--- config.mk ---
export PLATFORM = ihp-sg13g2
export DESIGN_NAME = mem_seq_ctrl_flat
export DESIGN_NICKNAME = d
export VERILOG_FILES = /design/src/rtl/mem_seq_ctrl_pkg.sv /design/src/rtl/mem_seq_ctrl_if.sv /design/src/rtl/mem_seq_ctrl_watchdog.sv /design/src/rtl/mem_seq_ctrl.sv /design/src/flat_wrapper.sv
export SDC_FILE = /design/constraint.sdc
export NUM_CORES = 1
export LEC_CHECK = 0
export BUFFER_PORTS_ARGS = -buffer_cell sg13g2_buf_2
export CAP_MARGIN = 20
export CORE_AREA = 20 20 200 203
export DETAILED_ROUTE_END_ITERATION = 16
export DIE_AREA = 0 0 220 223
export PLACE_DENSITY = 0.72
export SKIP_CTS_REPAIR_TIMING = 1
export SLEW_MARGIN = 20
export SYNTH_ARGS = -nofsm -noshare
export SYNTH_HDL_FRONTEND = slang
export SYNTH_SLANG_ARGS = --single-unit
export TNS_END_PERCENT = 20
--- constraint.sdc ---
create_clock -name clk -period 1.1 [get_ports clk]
set_input_delay 0 -clock clk [delete_from_list [all_inputs] [get_ports clk]]
set_output_delay 0 -clock clk [all_outputs]
set_load 0.05 [all_outputs]
--- src/rtl/mem_seq_ctrl_pkg.sv ---
`default_nettype none
// ============================================================================
//  Package   : datapath_defs
//  Purpose   : Shared definitions for the memory sequencer: FSM state
//              encodings, instruction width and default bus widths.
//  Revision  : 1.0  initial release
// ============================================================================
package datapath_defs;

    localparam int INS_W        = 32;
    localparam int c_ADDR_W_DEF = 64;
    localparam int c_DATA_W_DEF = 64;

    localparam logic [2:0] c_ST_IDLE   = 3'd0;
    localparam logic [2:0] c_ST_FETCH  = 3'd1;
    localparam logic [2:0] c_ST_DECODE = 3'd2;
    localparam logic [2:0] c_ST_MEM    = 3'd3;
    localparam logic [2:0] c_ST_COMMIT = 3'd4;
    localparam logic [2:0] c_ST_ERR    = 3'd5;

    typedef enum logic [2:0] {
        ST_IDLE   = c_ST_IDLE,
        ST_FETCH  = c_ST_FETCH,
        ST_DECODE = c_ST_DECODE,
        ST_MEM    = c_ST_MEM,
        ST_COMMIT = c_ST_COMMIT,
        ST_ERR    = c_ST_ERR
    } state_t;

endpackage
`default_nettype wire

--- src/rtl/mem_seq_ctrl_if.sv ---
`default_nettype none
// ============================================================================
//  Interface : mem_seq_ctrl_if
//  Purpose   : Unified memory port shared by instruction fetch and data
//              load/store. master = sequencer, slave = memory model.
//  Revision  : 1.0  initial release
// ============================================================================
interface mem_seq_ctrl_if #(
    parameter int ADDR_W = 64,
    parameter int DATA_W = 64
) ();
    logic              m_req;
    logic              m_we;
    logic [ADDR_W-1:0] m_addr;
    logic [DATA_W-1:0] m_wdata;
    logic [DATA_W-1:0] m_rdata;
    logic              m_ready;

    modport master (
        output m_req, m_we, m_addr, m_wdata,
        input  m_rdata, m_ready
    );

    modport slave (
        input  m_req, m_we, m_addr, m_wdata,
        output m_rdata, m_ready
    );
endinterface
`default_nettype wire

--- src/rtl/mem_seq_ctrl_watchdog.sv ---
`default_nettype none
// ============================================================================
//  Module    : mem_watchdog
//  Purpose   : Counts cycles a memory request waits without m_ready and
//              flags expiry on the wait cycle that brings the count to
//              TIMEOUT_CYCLES. Only built when MEM_TIMEOUT_EN is defined.
//  Revision  : 1.0  initial release
// ============================================================================
module mem_watchdog #(
    parameter int TIMEOUT_CYCLES = 255
) (
    input  wire logic clk,
    input  wire logic rst,      // asynchronous, active-low
    input  wire logic i_clear,
    input  wire logic i_wait,
    output logic      o_expire
);
    localparam int c_CNT_W = (TIMEOUT_CYCLES < 2) ? 1 : $clog2(TIMEOUT_CYCLES + 1);
    localparam logic [c_CNT_W-1:0] c_LIMIT = c_CNT_W'(TIMEOUT_CYCLES - 1);

    logic [c_CNT_W-1:0] r_count;

    // Wait counter: cleared outside request states, bumped on every stalled cycle
    always_ff @(posedge clk or negedge rst) begin
        if (!rst) begin
            r_count <= '0;
        end else if (i_clear) begin
            r_count <= '0;
        end else if (i_wait) begin
            r_count <= r_count + 1'b1;
        end
    end

    assign o_expire = i_wait && (r_count == c_LIMIT);
endmodule
`default_nettype wire

--- src/rtl/mem_seq_ctrl.sv ---
`default_nettype none
// ============================================================================
//  Module    : mem_seq_ctrl
//  Purpose   : Multi-cycle sequencer sharing one memory port between
//              instruction fetch and data access; pulses commit once per
//              instruction. Optional request timeout: MEM_TIMEOUT_EN.
//  Revision  : 1.0  initial release
// ============================================================================
module mem_seq_ctrl
    import datapath_defs::*;
#(
    parameter int ADDR_W         = c_ADDR_W_DEF,
    parameter int DATA_W         = c_DATA_W_DEF,
    parameter int TIMEOUT_CYCLES = 255
) (
    input  wire logic              clk,
    input  wire logic              rst,      // asynchronous, active-low
    input  wire logic [ADDR_W-1:0] if_addr,
    output logic      [INS_W-1:0]  ins,
    input  wire logic [ADDR_W-1:0] d_addr,
    input  wire logic [DATA_W-1:0] d_wdata,
    input  wire logic              d_read,
    input  wire logic              d_write,
    output logic      [DATA_W-1:0] d_rdata,
    output logic                   commit,
    output logic                   err,
    mem_seq_ctrl_if.master         mem
);
    state_t            r_state;
    state_t            w_state_next;
    logic              w_req;
    logic              w_we;
    logic [ADDR_W-1:0] w_addr;
    logic [DATA_W-1:0] w_wdata;
    logic              w_commit;
    logic              w_expire;

`ifdef MEM_TIMEOUT_EN
    mem_watchdog #(
        .TIMEOUT_CYCLES (TIMEOUT_CYCLES)
    ) u_watchdog (
        .clk      (clk),
        .rst      (rst),
        .i_clear  (~w_req),
        .i_wait   (w_req & ~mem.m_ready),
        .o_expire (w_expire)
    );
    assign err = (r_state == ST_ERR);
`else
    assign w_expire = 1'b0;
    assign err      = 1'b0;
`endif

    // State register; reset drops any in-flight request immediately
    always_ff @(posedge clk or negedge rst) begin
        if (!rst) begin
            r_state <= ST_IDLE;
        end else begin
            r_state <= w_state_next;
        end
    end

    // Next state and request decode; request fields depend only on state and datapath inputs
    always_comb begin
        w_state_next = r_state;
        w_req        = 1'b0;
        w_we         = 1'b0;
        w_addr       = '0;
        w_wdata      = '0;
        w_commit     = 1'b0;
        case (r_state)
            ST_IDLE: begin
                w_state_next = ST_FETCH;
            end
            ST_FETCH: begin
                w_req  = 1'b1;
                w_addr = if_addr;
                if (mem.m_ready) begin
                    w_state_next = ST_DECODE;
                end else if (w_expire) begin
                    w_state_next = ST_ERR;
                end
            end
            ST_DECODE: begin
                w_state_next = (d_read || d_write) ? ST_MEM : ST_COMMIT;
            end
            ST_MEM: begin
                w_req   = 1'b1;
                w_we    = d_write;
                w_addr  = d_addr;
                w_wdata = d_wdata;
                if (mem.m_ready) begin
                    w_state_next = ST_COMMIT;
                end else if (w_expire) begin
                    w_state_next = ST_ERR;
                end
            end
            ST_COMMIT: begin
                w_commit     = 1'b1;
                w_state_next = ST_FETCH;
            end
            ST_ERR: begin
                w_state_next = ST_ERR;
            end
            default: begin
                w_state_next = ST_IDLE;
            end
        endcase
    end

    // Capture registers: instruction on fetch completion, load data on read-only completion
    always_ff @(posedge clk or negedge rst) begin
        if (!rst) begin
            ins     <= '0;
            d_rdata <= '0;
        end else begin
            if (r_state == ST_FETCH && mem.m_ready) begin
                ins <= mem.m_rdata[INS_W-1:0];
            end
            if (r_state == ST_MEM && mem.m_ready && d_read && !d_write) begin
                d_rdata <= mem.m_rdata;
            end
        end
    end

    assign mem.m_req   = w_req;
    assign mem.m_we    = w_we;
    assign mem.m_addr  = w_addr;
    assign mem.m_wdata = w_wdata;
    assign commit      = w_commit;
endmodule
`default_nettype wire

--- src/flat_wrapper.sv ---
// flat-port wrapper written by rule: the top's interface ports become plain ports
module mem_seq_ctrl_flat import datapath_defs::*;
#(
    parameter int ADDR_W         = c_ADDR_W_DEF,
    parameter int DATA_W         = c_DATA_W_DEF,
    parameter int TIMEOUT_CYCLES = 255
)
  (clk, rst, if_addr, ins, d_addr, d_wdata, d_read, d_write, d_rdata, commit, err, mem_m_req, mem_m_we, mem_m_addr, mem_m_wdata, mem_m_rdata, mem_m_ready);
  mem_seq_ctrl_if #(.ADDR_W(ADDR_W), .DATA_W(DATA_W)) mem_i ();
  input  wire logic clk;
  input  wire logic rst;
  input  wire logic [ADDR_W-1:0] if_addr;
  output logic      [INS_W-1:0] ins;
  input  wire logic [ADDR_W-1:0] d_addr;
  input  wire logic [DATA_W-1:0] d_wdata;
  input  wire logic d_read;
  input  wire logic d_write;
  output logic      [DATA_W-1:0] d_rdata;
  output logic commit;
  output logic err;
  output wire logic [$bits(mem_i.m_req)-1:0] mem_m_req;
  output wire logic [$bits(mem_i.m_we)-1:0] mem_m_we;
  output wire logic [$bits(mem_i.m_addr)-1:0] mem_m_addr;
  output wire logic [$bits(mem_i.m_wdata)-1:0] mem_m_wdata;
  input wire logic [$bits(mem_i.m_rdata)-1:0] mem_m_rdata;
  input wire logic [$bits(mem_i.m_ready)-1:0] mem_m_ready;
  assign mem_m_req = mem_i.m_req;
  assign mem_m_we = mem_i.m_we;
  assign mem_m_addr = mem_i.m_addr;
  assign mem_m_wdata = mem_i.m_wdata;
  assign mem_i.m_rdata = mem_m_rdata;
  assign mem_i.m_ready = mem_m_ready;
  mem_seq_ctrl #(.ADDR_W(ADDR_W), .DATA_W(DATA_W), .TIMEOUT_CYCLES(TIMEOUT_CYCLES)) u_core (.clk(clk), .rst(rst), .if_addr(if_addr), .ins(ins), .d_addr(d_addr), .d_wdata(d_wdata), .d_read(d_read), .d_write(d_write), .d_rdata(d_rdata), .commit(commit), .err(err), .mem(mem_i));
endmodule
==> impl_metrics.tcl, run 1 <==
set metrics [dict create \
    netlist_top_cells_area "sg13g2_dfrbpq_1 (51%), sg13g2_mux2_1 (19%), sg13g2_nand2_1 (9.8%)" \
    ir_worst_vdd_mv 12.36 \
    rsz0062_at_grt "true" \
    area_delta_synth_final_pct 93.47 \
    final.fill_count 1520 \
    setup_violations 118 \
    power_density_mw_per_mm2 488.9 \
    yosysUniqueCellTypes 22 \
    synth.net_count 778 \
    drv_cap 0 \
    synth-warning-count 1 \
    pin_count 489 \
    critPathCaptureType "output port" \
    finalCritPeriodShare_pct 112.2 \
    io_buffers 487 \
    slew_limit_headroom_pct 90.39 \
    detail_route.wirelength_mm 43.61 \
    power_report.internal_total_mw 7.588 \
    final_layout_size_suffix_gt1_share_pct 53.13 \
    avgRoutedWirePerCell_um 37.92 \
    grt_max_degree 17 \
    global_route.overflow_total 0 \
    hold_path.class "in -> out" \
    power.switching_mw 1.482 \
    critical_path.startpoint_type "flop" \
    failing_checks "fanout limit, setup timing" \
    run_status "finished, violations left" \
    fmax_ghz 0.8102 \
    power_frac_comb_pct 8.8 \
    synth.yosys.seq_area_share_pct 50.57 \
    ant_nets_after_route 0 \
    full_die_area_mm2 0.04906 \
    synthDominantAreaCellType "sg13g2_dfrbpq_1" \
    vias 6420 \
    clock_skew_ns 0.01011 \
    antenna_cells_inserted 0 \
    ctsRootBufferMaster "sg13g2_buf_8" \
    fin_worst_hold_slack_ns 0.2266 \
    dieHeight_um 223 \
    htree_levels 4 \
    number_of_antenna_violations_at_the_first_check_in_global_routing 0 \
    metal4RoutedLength_mm 1.767 \
    final_period_minus_worst_setup_slack_ns 1.234 \
    clk_transition_reported_paths_ns 0.03 \
    setup_total_negative_slack_ns -8.558 \
    cp.required_ns 1.10 \
    floorplan.core_area_mm2 0.03189 \
    hold_viol_final 0 \
    cts_inserted_buffers 17 \
    cts.path.max_buffers 2 \
    setup_crit_path_kind "reg -> out" \
    worst_slack_ns -0.1342 \
    top_layer_used "Metal5" \
    worstPathArrival_ns 1.23 \
    dr.first_iter.drc_count 373 \
    cts_sinks 99 \
    p_seq_share_pct 54.6 \
    netlist_area_mm2 0.009591 \
    global_route.usage.total_pct 9.300 \
    report.final.slew_viol_count 0 \
    tightest_slew_ns 0.2411 \
    tritoncts "built" \
    switching_share_pct 16.34 \
    tap_cells 0 \
    drv_fanout 1 \
    layout.core_utilization_pct 58.18 \
    grt_pass1_wl_mm 48.99 \
    first_global_vias 5967 \
    wl_metal3_mm 19.49 \
    chipWidth_um 220 \
    dpl.hpwl_mm 31.28 \
    final_nets 1400 \
    rows 47 \
    routed_via_density 5.583 \
    initial_core_util_pct 30.07 \
    place.gp.congestion 0.7251 \
    yosysTopAreaCellShare_pct 50.57 \
    synth.avg_cell_area_um2 18.55 \
    worst-path-max-fanout 7 \
    p_clk_share_pct 36.7 \
    dr.pass1.iters 5 \
    wirelength_metal2_mm 22.30 \
    number_of_flip_flops_and_latches_in_the_synthesized_netlist 99 \
    static-leakage-power_nw 1085 \
    clk_latency_ns 0.30 \
    synth_cells 517 \
    route.detailed.drc 0 \
]
==> worst max-delay path: stages, from the launching register on <==
cell,delay [ns]
sg13g2_dfrbpq_1,0.17
sg13g2_nand2b_2,0.12
sg13g2_buf_8,0.09
sg13g2_buf_1,0.08
sg13g2_buf_8,0.09
sg13g2_buf_4,0.09
sg13g2_a21oi_1,0.11
sg13g2_buf_4,0.16
==> per-stage QoR <==
| stage | cell area (um2) | power, mW | worst slack (ns) | instances |
|---|---|---|---|---|
| after floorplan | 9591 | 5.154 | 0.07697 | 517 |
| after global placement | 14280 | 5.581 | 0.04115 | 1048 |
| after detailed placement | 14290 | 5.595 | 0.006503 | 1049 |
| after CTS | 15110 | 8.900 | -0.3175 | 1079 |
| after global routing | 18560 | 9.288 | -0.2379 | 1150 |
| final | 18560 | 9.071 | -0.1342 | 1150 |
==> cells by family after synthesis <==
family | Yosys count | synth area share (%)
other | 1 | 0.07567
XOR/XNOR | 1 | 0.1513
multiplexers | 98 | 18.54
flip-flops | 99 | 50.57
buffers and inverters | 46 | 7.170
AO/OA/AOI/OAI | 67 | 6.337
AND/OR/NAND/NOR | 205 | 17.16
==> sequential cells by signal, indices dropped and copies added, names as in the netlist <==
name            cells
u_core.d_rdata     64
u_core.ins         32
u_core.r_state      3
==> metal layers <==
metal	up-vias	track usage [%]
Metal1	3046	-
Metal5	-	0
Metal3	240	16.54
Metal2	3130	21.06
Metal4	4	0.08261
==> final cells by class <==
cell class,instances,area (um2),area share (%)
Timing Repair Buffer,645,8638,46.55
Sequential cell,99,4854,26.16
Multi-Input combinational cell,371,4213,22.70
Clock buffer,17,749.3,4.038
Clock inverter,13,70.76,0.3813
Inverter,4,23.59,0.1271
Tie cell,1,7.258,0.03911
==> worst paths after layout <==
check	start	endpoint	slack (ns)	cells after the start
min reg2reg	u_core.ins[26]	u_core.ins[26]	0.31	1
min	d_wdata[5]	mem_m_wdata[5]	0.23	3
max reg2reg	u_core.r_state[2]	u_core.ins[14]	0.01	7
max in group asynchronous	rst	u_core.ins[11]	0.21	6
min in group asynchronous	rst	u_core.d_rdata[39]	0.29	2
max	u_core.r_state[2]	mem_m_addr[40]	-0.13	7
==> synthesized netlist by cell type, drive strengths merged <==
| library cell | count |
|---|---|
| a21oi | 64 |
| nand2 | 129 |
| mux2 | 98 |
| dfrbpq | 99 |
| inv | 4 |
| nor3 | 2 |
| nor4 | 1 |
| nand3b | 1 |
| buf | 42 |
| o21ai | 3 |
| nor2 | 3 |
| nand2b | 2 |
| and2 | 66 |
| xnor2 | 1 |
| nand3 | 1 |
| tielo | 1 |
==> cell usage in the layout, fill, tap and decap left out <==
| cell type | count |
|---|---|
| sg13g2_and2_2 | 5 |
| sg13g2_o21ai_1 | 3 |
| sg13g2_nand2b_1 | 1 |
| sg13g2_inv_1 | 16 |
| sg13g2_inv_2 | 1 |
| sg13g2_buf_1 | 25 |
| sg13g2_nand3_1 | 1 |
| sg13g2_nand3b_1 | 1 |
| sg13g2_buf_2 | 375 |
| sg13g2_nor3_1 | 2 |
| sg13g2_a21oi_2 | 25 |
| sg13g2_and2_1 | 61 |
| sg13g2_dfrbpq_1 | 97 |
| sg13g2_nor4_2 | 1 |
| sg13g2_buf_8 | 122 |
| sg13g2_a21oi_1 | 39 |
| sg13g2_dlygate4sd3_1 | 68 |
| sg13g2_nor2_1 | 1 |
| sg13g2_nand2_2 | 5 |
| sg13g2_nand2b_2 | 1 |
| sg13g2_buf_4 | 47 |
| sg13g2_buf_16 | 25 |
| sg13g2_dfrbpq_2 | 2 |
| sg13g2_mux2_1 | 98 |
| sg13g2_xnor2_1 | 1 |
| sg13g2_tielo | 1 |
| sg13g2_nor2_2 | 2 |
| sg13g2_nand2_1 | 124 |
==> power by group through the flow <==
| stage | logic (mW) | clock network, mW | registers, mW |
|---|---|---|---|
| finish | 0.795 | 3.33 | 4.95 |
| global route | 0.838 | 3.50 | 4.95 |
| CTS | 0.604 | 3.35 | 4.95 |
| detailed placement | 0.601 | 0 | 4.99 |
| global placement | 0.589 | 0 | 4.99 |
| floorplan | 0.0651 | 0 | 5.09 |
Note: power is estimated with default switching activity, not from simulation.
==> inputs of run 2 (changes only) <==
--- a/config.mk
+++ b/config.mk
@@ -7,10 +7,13 @@
 export LEC_CHECK = 0
 export BUFFER_PORTS_ARGS = -buffer_cell sg13g2_buf_2
 export CAP_MARGIN = 20
-export CORE_AREA = 20 20 200 203
+export CELL_PAD_IN_SITES_DETAIL_PLACEMENT = 0
+export CELL_PAD_IN_SITES_GLOBAL_PLACEMENT = 1
+export CORE_AREA = 20 20 210 213
+export CTS_CLUSTER_SIZE = 8
 export DETAILED_ROUTE_END_ITERATION = 16
-export DIE_AREA = 0 0 220 223
-export PLACE_DENSITY = 0.72
+export DIE_AREA = 0 0 230 233
+export PLACE_DENSITY = 0.84
 export SKIP_CTS_REPAIR_TIMING = 1
 export SLEW_MARGIN = 20
 export SYNTH_ARGS = -nofsm -noshare
==> run 2 against run 1 <==
  * The flow still finishes with violations (fanout limit, setup timing)
  * Count of clock-buffer cells in the layout did not move
  * Non-clock buffer count rose by 3
  * Worst hold slack got worse by 0.0029 ns
  * Critical path depth did not move
  * Global-route usage fell by 0.98 points
  * Sequential power barely moved
  * Critical path type unchanged
  * Final cell count rose by 0.26%
  * Critical endpoint is now mem_m_addr[49]
  * Combinational power rose by 0.8%
  * Largest cell class unchanged
  * Utilization fell by 5.8 points
  * First-iteration DRC count rose by 1.9%
  * Highest routed layer unchanged
  * Die area rose by 9.2%
==> impl_metrics.tcl, run 2 (synthesis results as in run 1) <==
set metrics [dict create \
    tightest_slew_ns 0.2254 \
    cp_top_delay_family "buffers and inverters" \
    clk_transition_reported_paths_ns 0.03 \
    ant_nets_after_route 0 \
    worstHoldEndpoint "mem_m_wdata[47]" \
    worst-path-max-fanout 8 \
    post-place-cells 1050 \
    vias 6153 \
    power_density_mw_per_mm2 483.3 \
    routed_via_density 5.337 \
    htree_levels 4 \
    fmax_ghz 0.8432 \
    cts_sinks 99 \
    tritoncts "built" \
    dr.pass1.iters 4 \
    failing_checks "fanout limit, setup timing" \
    grt_max_degree 17 \
    number_of_antenna_violations_at_the_first_check_in_global_routing 0 \
    final_layout_size_suffix_gt1_share_pct 54.55 \
    path_buf_inv 5 \
    dr.first_iter.drc_count 380 \
    slew_limit_headroom_pct 91.01 \
    global_route.usage.total_pct 8.324 \
    place.gp.congestion 0.6668 \
    switching_share_pct 16.28 \
    postLayoutCellArea_mm2 0.01877 \
    full_die_area_mm2 0.05359 \
    drv_fanout 1 \
    r2r_slack_ns 0.05 \
    worstHoldPathCells 3 \
    rsz0062_at_grt "true" \
    cts_inserted_buffers 17 \
    finalCritPeriodShare_pct 107.8 \
    worst_r2r_startpoint "u_core.r_state[2]" \
    cts.path.max_buffers 2 \
    final_cells 1153 \
    tap_cells 0 \
    hold_start "d_wdata[47]" \
    timing.rr.end "u_core.ins[27]" \
    power.switching_mw 1.477 \
    slowest_delay_ns 0.18 \
    io_buffers 487 \
    worst_path_max_delay_cell "sg13g2_dfrbpq_1" \
    report.final.slew_viol_count 0 \
    mostFrequentLayoutCells "sg13g2_buf_2 (371), sg13g2_buf_8 (138), sg13g2_nand2_1 (125), sg13g2_dfrbpq_1 (99), sg13g2_mux2_1 (98)" \
    setup_crit_path_kind "reg -> out" \
    pin_count 489 \
    ctsRootBufferMaster "sg13g2_buf_8" \
    global_route.overflow_total 0 \
    reg.largest.list "u_core.d_rdata: 64 flops, u_core.ins: 32 flops, u_core.r_state: 3 flops" \
    clk_latency_ns 0.30 \
    dpl.hpwl_mm 30.48 \
    final_nets 1403 \
    drv_cap 0 \
    route.detailed.drc 0 \
    floorplan.core_area_mm2 0.03583 \
    setup_total_negative_slack_ns -4.383 \
    final.fill_count 1827 \
    largest_register_ff_count 64 \
    critPathCaptureType "output port" \
    power_frac_comb_pct 8.8 \
    worstRegToRegCells 7 \
    chipWidth_um 230 \
    hold_path.class "in -> out" \
    detailedPlace.worstSlack_ns 0.01778 \
    dieHeight_um 233 \
    worst_slack_ns -0.08591 \
    initial_core_util_pct 26.76 \
    rows 50 \
    first_global_vias 5986 \
    ir_worst_vdd_mv 8.422 \
    clock_skew_ns 0.002435 \
    largest-register "u_core.d_rdata" \
    avgRoutedWirePerCell_um 35.81 \
    layout.core_utilization_pct 52.38 \
    layout.cells.most_common "sg13g2_buf_2" \
    critical_path.startpoint_type "flop" \
    cp.required_ns 1.10 \
    p_seq_share_pct 54.6 \
    final_period_minus_worst_setup_slack_ns 1.186 \
    detail_route.wirelength_mm 41.29 \
    hold_viol_final 0 \
    grt_pass1_wl_mm 48.62 \
    detailed_place.area_mm2 0.01427 \
    antenna_cells_inserted 0 \
    area_delta_synth_final_pct 95.72 \
    p_clk_share_pct 36.6 \
    run_status "finished, violations left" \
    static-leakage-power_nw 1322 \
    crit_path_cell_trace "nand2b_2, buf_4, buf_8, buf_16, buf_4, a21oi_2, buf_8" \
    power_report.internal_total_mw 7.594 \
    worstPathArrival_ns 1.19 \
    setup_violations 88 \
]
-- run 2: changes by cell type in the layout (fill, tap and decap cells not counted), moves of 3 or more --
cell,change
sg13g2_and2_1,-5
sg13g2_buf_1,+3
sg13g2_a21oi_1,-16
sg13g2_buf_8,+16
sg13g2_buf_4,-10
sg13g2_and2_2,+5
sg13g2_a21oi_2,+16
sg13g2_buf_2,-4
-- run 2: stage by stage --
step / hold slack (ns) / total power [mW]
final: 0.2237 / 9.072
after global routing: 0.2307 / 9.286
after CTS: -0.1278 / 8.917
after detailed placement: 0.1906 / 5.604
after global placement: 0.1890 / 5.594
after floorplan: 0.09701 / 5.154
-- run 2: power by group through the flow --
| stage | registers, mW | logic, mW | clock network, mW |
|---|---|---|---|
| after detailed placement | 4.99 | 0.611 | 0 |
| after global routing | 4.95 | 0.847 | 3.49 |
| after global placement | 4.99 | 0.602 | 0 |
| after floorplan | 5.09 | 0.0651 | 0 |
| after CTS | 4.95 | 0.614 | 3.35 |
| final | 4.95 | 0.801 | 3.32 |
-- run 2: how the worst max path moves through the flow --
stage	start	to	slack, ns	cells after the start
after detailed placement	u_core.r_state[2]	u_core.d_rdata[56]	0.02	6
after CTS	u_core.r_state[1]	mem_m_addr[0]	-0.30	6
after global placement	u_core.r_state[2]	mem_m_addr[37]	0.02	6
final	u_core.r_state[2]	mem_m_addr[49]	-0.09	7
after global routing	u_core.r_state[2]	mem_m_wdata[44]	-0.16	7
after floorplan	u_core.r_state[2]	u_core.d_rdata[0]	0.08	6
-- run 2: final cells by class --
cell class / count / area, um2 / share of cell area, %
clock buffer: 17 / 749.3 / 3.992
inverter: 4 / 23.59 / 0.1257
multi-input combinational: 371 / 4306 / 22.94
timing repair buffer: 648 / 8765 / 46.69
clock inverter: 13 / 70.76 / 0.3770
tie: 1 / 7.258 / 0.03866
sequential: 99 / 4850 / 25.84
-- run 2: worst reg2reg max path: cells and delay by family, from the launching register on --
| family | cells | stage delay (ns) |
|---|---|---|
| buffers and inverters | 4 | 0.36 |
| and+or+nand+nor | 2 | 0.23 |
| DFF | 1 | 0.18 |
| muxes | 1 | 0.17 |
-- run 2: layer usage --
metal / global-route usage [%] / up-vias / routed length (um)
Metal5: 0 / - / 26
Metal4: 0.1291 / 2 / 985
Metal3: 14.86 / 148 / 18870
Metal2: 18.60 / 2950 / 21410
Metal1: - / 3053 / -
==> inputs of run 3 (changes only) <==
--- a/config.mk
+++ b/config.mk
@@ -9,11 +9,12 @@
 export CAP_MARGIN = 20
 export CELL_PAD_IN_SITES_DETAIL_PLACEMENT = 0
 export CELL_PAD_IN_SITES_GLOBAL_PLACEMENT = 1
-export CORE_AREA = 20 20 210 213
+export CORE_AREA = 20 20 200 203
 export CTS_CLUSTER_SIZE = 8
 export DETAILED_ROUTE_END_ITERATION = 16
-export DIE_AREA = 0 0 230 233
-export PLACE_DENSITY = 0.84
+export DIE_AREA = 0 0 220 223
+export MAX_ROUTING_LAYER = Metal4
+export PLACE_DENSITY = 0.89
 export SKIP_CTS_REPAIR_TIMING = 1
 export SLEW_MARGIN = 20
 export SYNTH_ARGS = -nofsm -noshare
==> constraint.sdc (replaced) <==
create_clock -name clk -period 1.14 [get_ports clk]
set_input_delay 0 -clock clk [delete_from_list [all_inputs] [get_ports clk]]
set_output_delay 0 -clock clk [all_outputs]
set_load 0.05 [all_outputs]
==> run 3 against run 2 <==
  * Non-clock buffer count is 11 lower
  * Largest power group unchanged
  * The run still ends with fanout limit, setup timing unresolved
  * Clock power is 3% lower
  * Critical path type unchanged
  * Highest routed layer is now Metal4
  * Global-route usage grew 4.3 points
==> impl_metrics.tcl, run 3 (synthesis results as in run 1) <==
set metrics [dict create \
    dr.first_iter.drc_count 312 \
    design_power_total_mw 8.765 \
    final.fill_count 1558 \
    run_status "finished, violations left" \
    final_nets 1392 \
    critical_path.startpoint_type "flop" \
    chipWidth_um 220 \
    number_of_antenna_violations_at_the_first_check_in_global_routing 0 \
    ctsRootBufferMaster "sg13g2_buf_8" \
    crit_top_cell "sg13g2_buf_8" \
    htree_levels 4 \
    switching_share_pct 16.50 \
    ant_nets_after_route 0 \
    slowest_delay_ns 0.17 \
    slew_limit_headroom_pct 91.13 \
    final_layout_size_suffix_gt1_share_pct 54.03 \
    clk_latency_ns 0.30 \
    worst_r2r_startpoint "u_core.r_state[2]" \
    layout.cells.most_common "sg13g2_buf_2" \
    crit_path_cell_trace "nand2b_2, buf_8, nor2_2, buf_8, buf_2, and2_1, buf_4" \
    detail_route.wirelength_mm 41.83 \
    fmax_ghz 0.8141 \
    first_global_vias 5789 \
    tap_cells 0 \
    place.gp.congestion 0.8888 \
    route.detailed.drc 0 \
    global_route.usage.total_pct 12.67 \
    tightest_slew_ns 0.2223 \
    setup_violations 65 \
    r2r_slack_ns 0.03 \
    grt_pass1_wl_mm 48.48 \
    detailed_place.area_mm2 0.01418 \
    power_density_mw_per_mm2 481.4 \
    mostFrequentLayoutCells "sg13g2_buf_2 (381), sg13g2_nand2_1 (125), sg13g2_buf_8 (110), sg13g2_mux2_1 (98), sg13g2_dfrbpq_1 (98)" \
    grt_max_degree 17 \
    routed_via_density 5.363 \
    worst-path-max-fanout 8 \
    global_route.overflow_total 0 \
    largest_register_ff_count 64 \
    worstHoldEndpoint "u_core.r_state[0]" \
    cts.path.max_buffers 2 \
    antenna_cells_inserted 0 \
    postLayoutCellArea_mm2 0.01821 \
    p_seq_share_pct 54.5 \
    ir_worst_vdd_mv 9.690 \
    drv_cap 0 \
    floorplan.core_area_mm2 0.03189 \
    cts_sinks 99 \
    io_buffers 487 \
    dpl.hpwl_mm 30.65 \
    hold_start "mem_m_ready" \
    critPathCaptureType "output port" \
    tritoncts "built" \
    initial_core_util_pct 30.07 \
    layout.core_utilization_pct 57.09 \
    worst_path_max_delay_cell "sg13g2_dfrbpq_1" \
    worstRegToRegCells 7 \
    worstHoldPathCells 3 \
    cp.required_ns 1.14 \
    p_clk_share_pct 36.8 \
    report.final.slew_viol_count 0 \
    clk_transition_reported_paths_ns 0.03 \
    clock_skew_ns 0.009333 \
    finalCritPeriodShare_pct 107.7 \
    cts_inserted_buffers 17 \
    vias 6124 \
    worst_slack_ns -0.08829 \
    rows 47 \
    dieHeight_um 223 \
    static-leakage-power_nw 1094 \
    power_report.internal_total_mw 7.318 \
    final_period_minus_worst_setup_slack_ns 1.228 \
    area_delta_synth_final_pct 89.86 \
    pin_count 489 \
    detailedPlace.worstSlack_ns 0.02593 \
    reg.largest.list "u_core.d_rdata: 64 flops, u_core.ins: 32 flops, u_core.r_state: 3 flops" \
    hold_path.class "in -> reg" \
    largest-register "u_core.d_rdata" \
    failing_checks "fanout limit, setup timing" \
    avgRoutedWirePerCell_um 36.63 \
    full_die_area_mm2 0.04906 \
    power.switching_mw 1.446 \
    setup_crit_path_kind "reg -> out" \
    timing.rr.end "u_core.d_rdata[27]" \
    power_frac_comb_pct 8.7 \
    hold_viol_final 0 \
    dr.pass1.iters 4 \
    worstPathArrival_ns 1.23 \
    drv_fanout 1 \
    rsz0062_at_grt "true" \
]
## run 3: cell types whose count changed in the layout (fill, tap and decap cells not counted), moves of 6 or more
| cell | change |
|---|---|
| sg13g2_buf_8 | -28 |
| sg13g2_buf_2 | +10 |
| sg13g2_buf_4 | +18 |
| sg13g2_buf_1 | -6 |
| sg13g2_a21oi_2 | -7 |
| sg13g2_a21oi_1 | +7 |
## run 3: critical path, delay by kind of cell (launching register included)
kind                   cells  cell delay, ns
buffers and inverters      4            0.45
AND/OR/NAND/NOR            3            0.32
flip-flops                 1            0.17
## run 3: final cells by class
cell class                      count  area [um2]  share of cell area, %
Clock buffer                       17       749.3                  4.115
Clock inverter                     13       70.76                 0.3886
Timing Repair Buffer              637        8245                  45.28
Inverter                            4       23.59                 0.1295
Tie cell                            1       7.258                0.03986
Multi-Input combinational cell    371        4262                  23.41
Sequential cell                    99        4852                  26.64
## run 3: layer usage
layer	part of all wire [%]	global-route usage (%)	routed length, um
Metal2	52	20.84	21580
Metal3	45	15.99	18870
Metal4	3.3	0.1560	1383
Metal5	0	-	0
## run 3: worst max path at each step
| stage | end | start | slack [ns] | cells after the start |
|---|---|---|---|---|
| finish | mem_m_wdata[11] | u_core.r_state[2] | -0.09 | 7 |
| global route | mem_m_wdata[11] | u_core.r_state[2] | -0.14 | 7 |
| CTS | mem_m_addr[35] | u_core.r_state[1] | -0.29 | 6 |
| detailed placement | mem_m_addr[35] | u_core.r_state[1] | 0.03 | 6 |
| global placement | u_core.d_rdata[57] | u_core.r_state[2] | 0.06 | 5 |
| floorplan | u_core.d_rdata[0] | u_core.r_state[2] | 0.12 | 6 |
## run 3: power by group through the flow
stage               registers, mW  clock network (mW)  logic, mW
global route                 4.78                3.40      0.804
global placement             4.82                   0      0.569
finish                       4.78                3.23      0.762
detailed placement           4.82                   0      0.579
floorplan                    4.91                   0     0.0628
CTS                          4.77                3.24      0.584
## run 3: stage by stage
step / setup TNS [ns] / hold WS (ns) / std cells
floorplan: 0 / 0.09701 / 517
global placement: 0 / 0.1886 / 1045
detailed placement: 0 / 0.1905 / 1045
CTS: -26.76 / -0.1230 / 1075
global route: -7.084 / 0.03368 / 1142
finish: -2.369 / 0.01865 / 1142
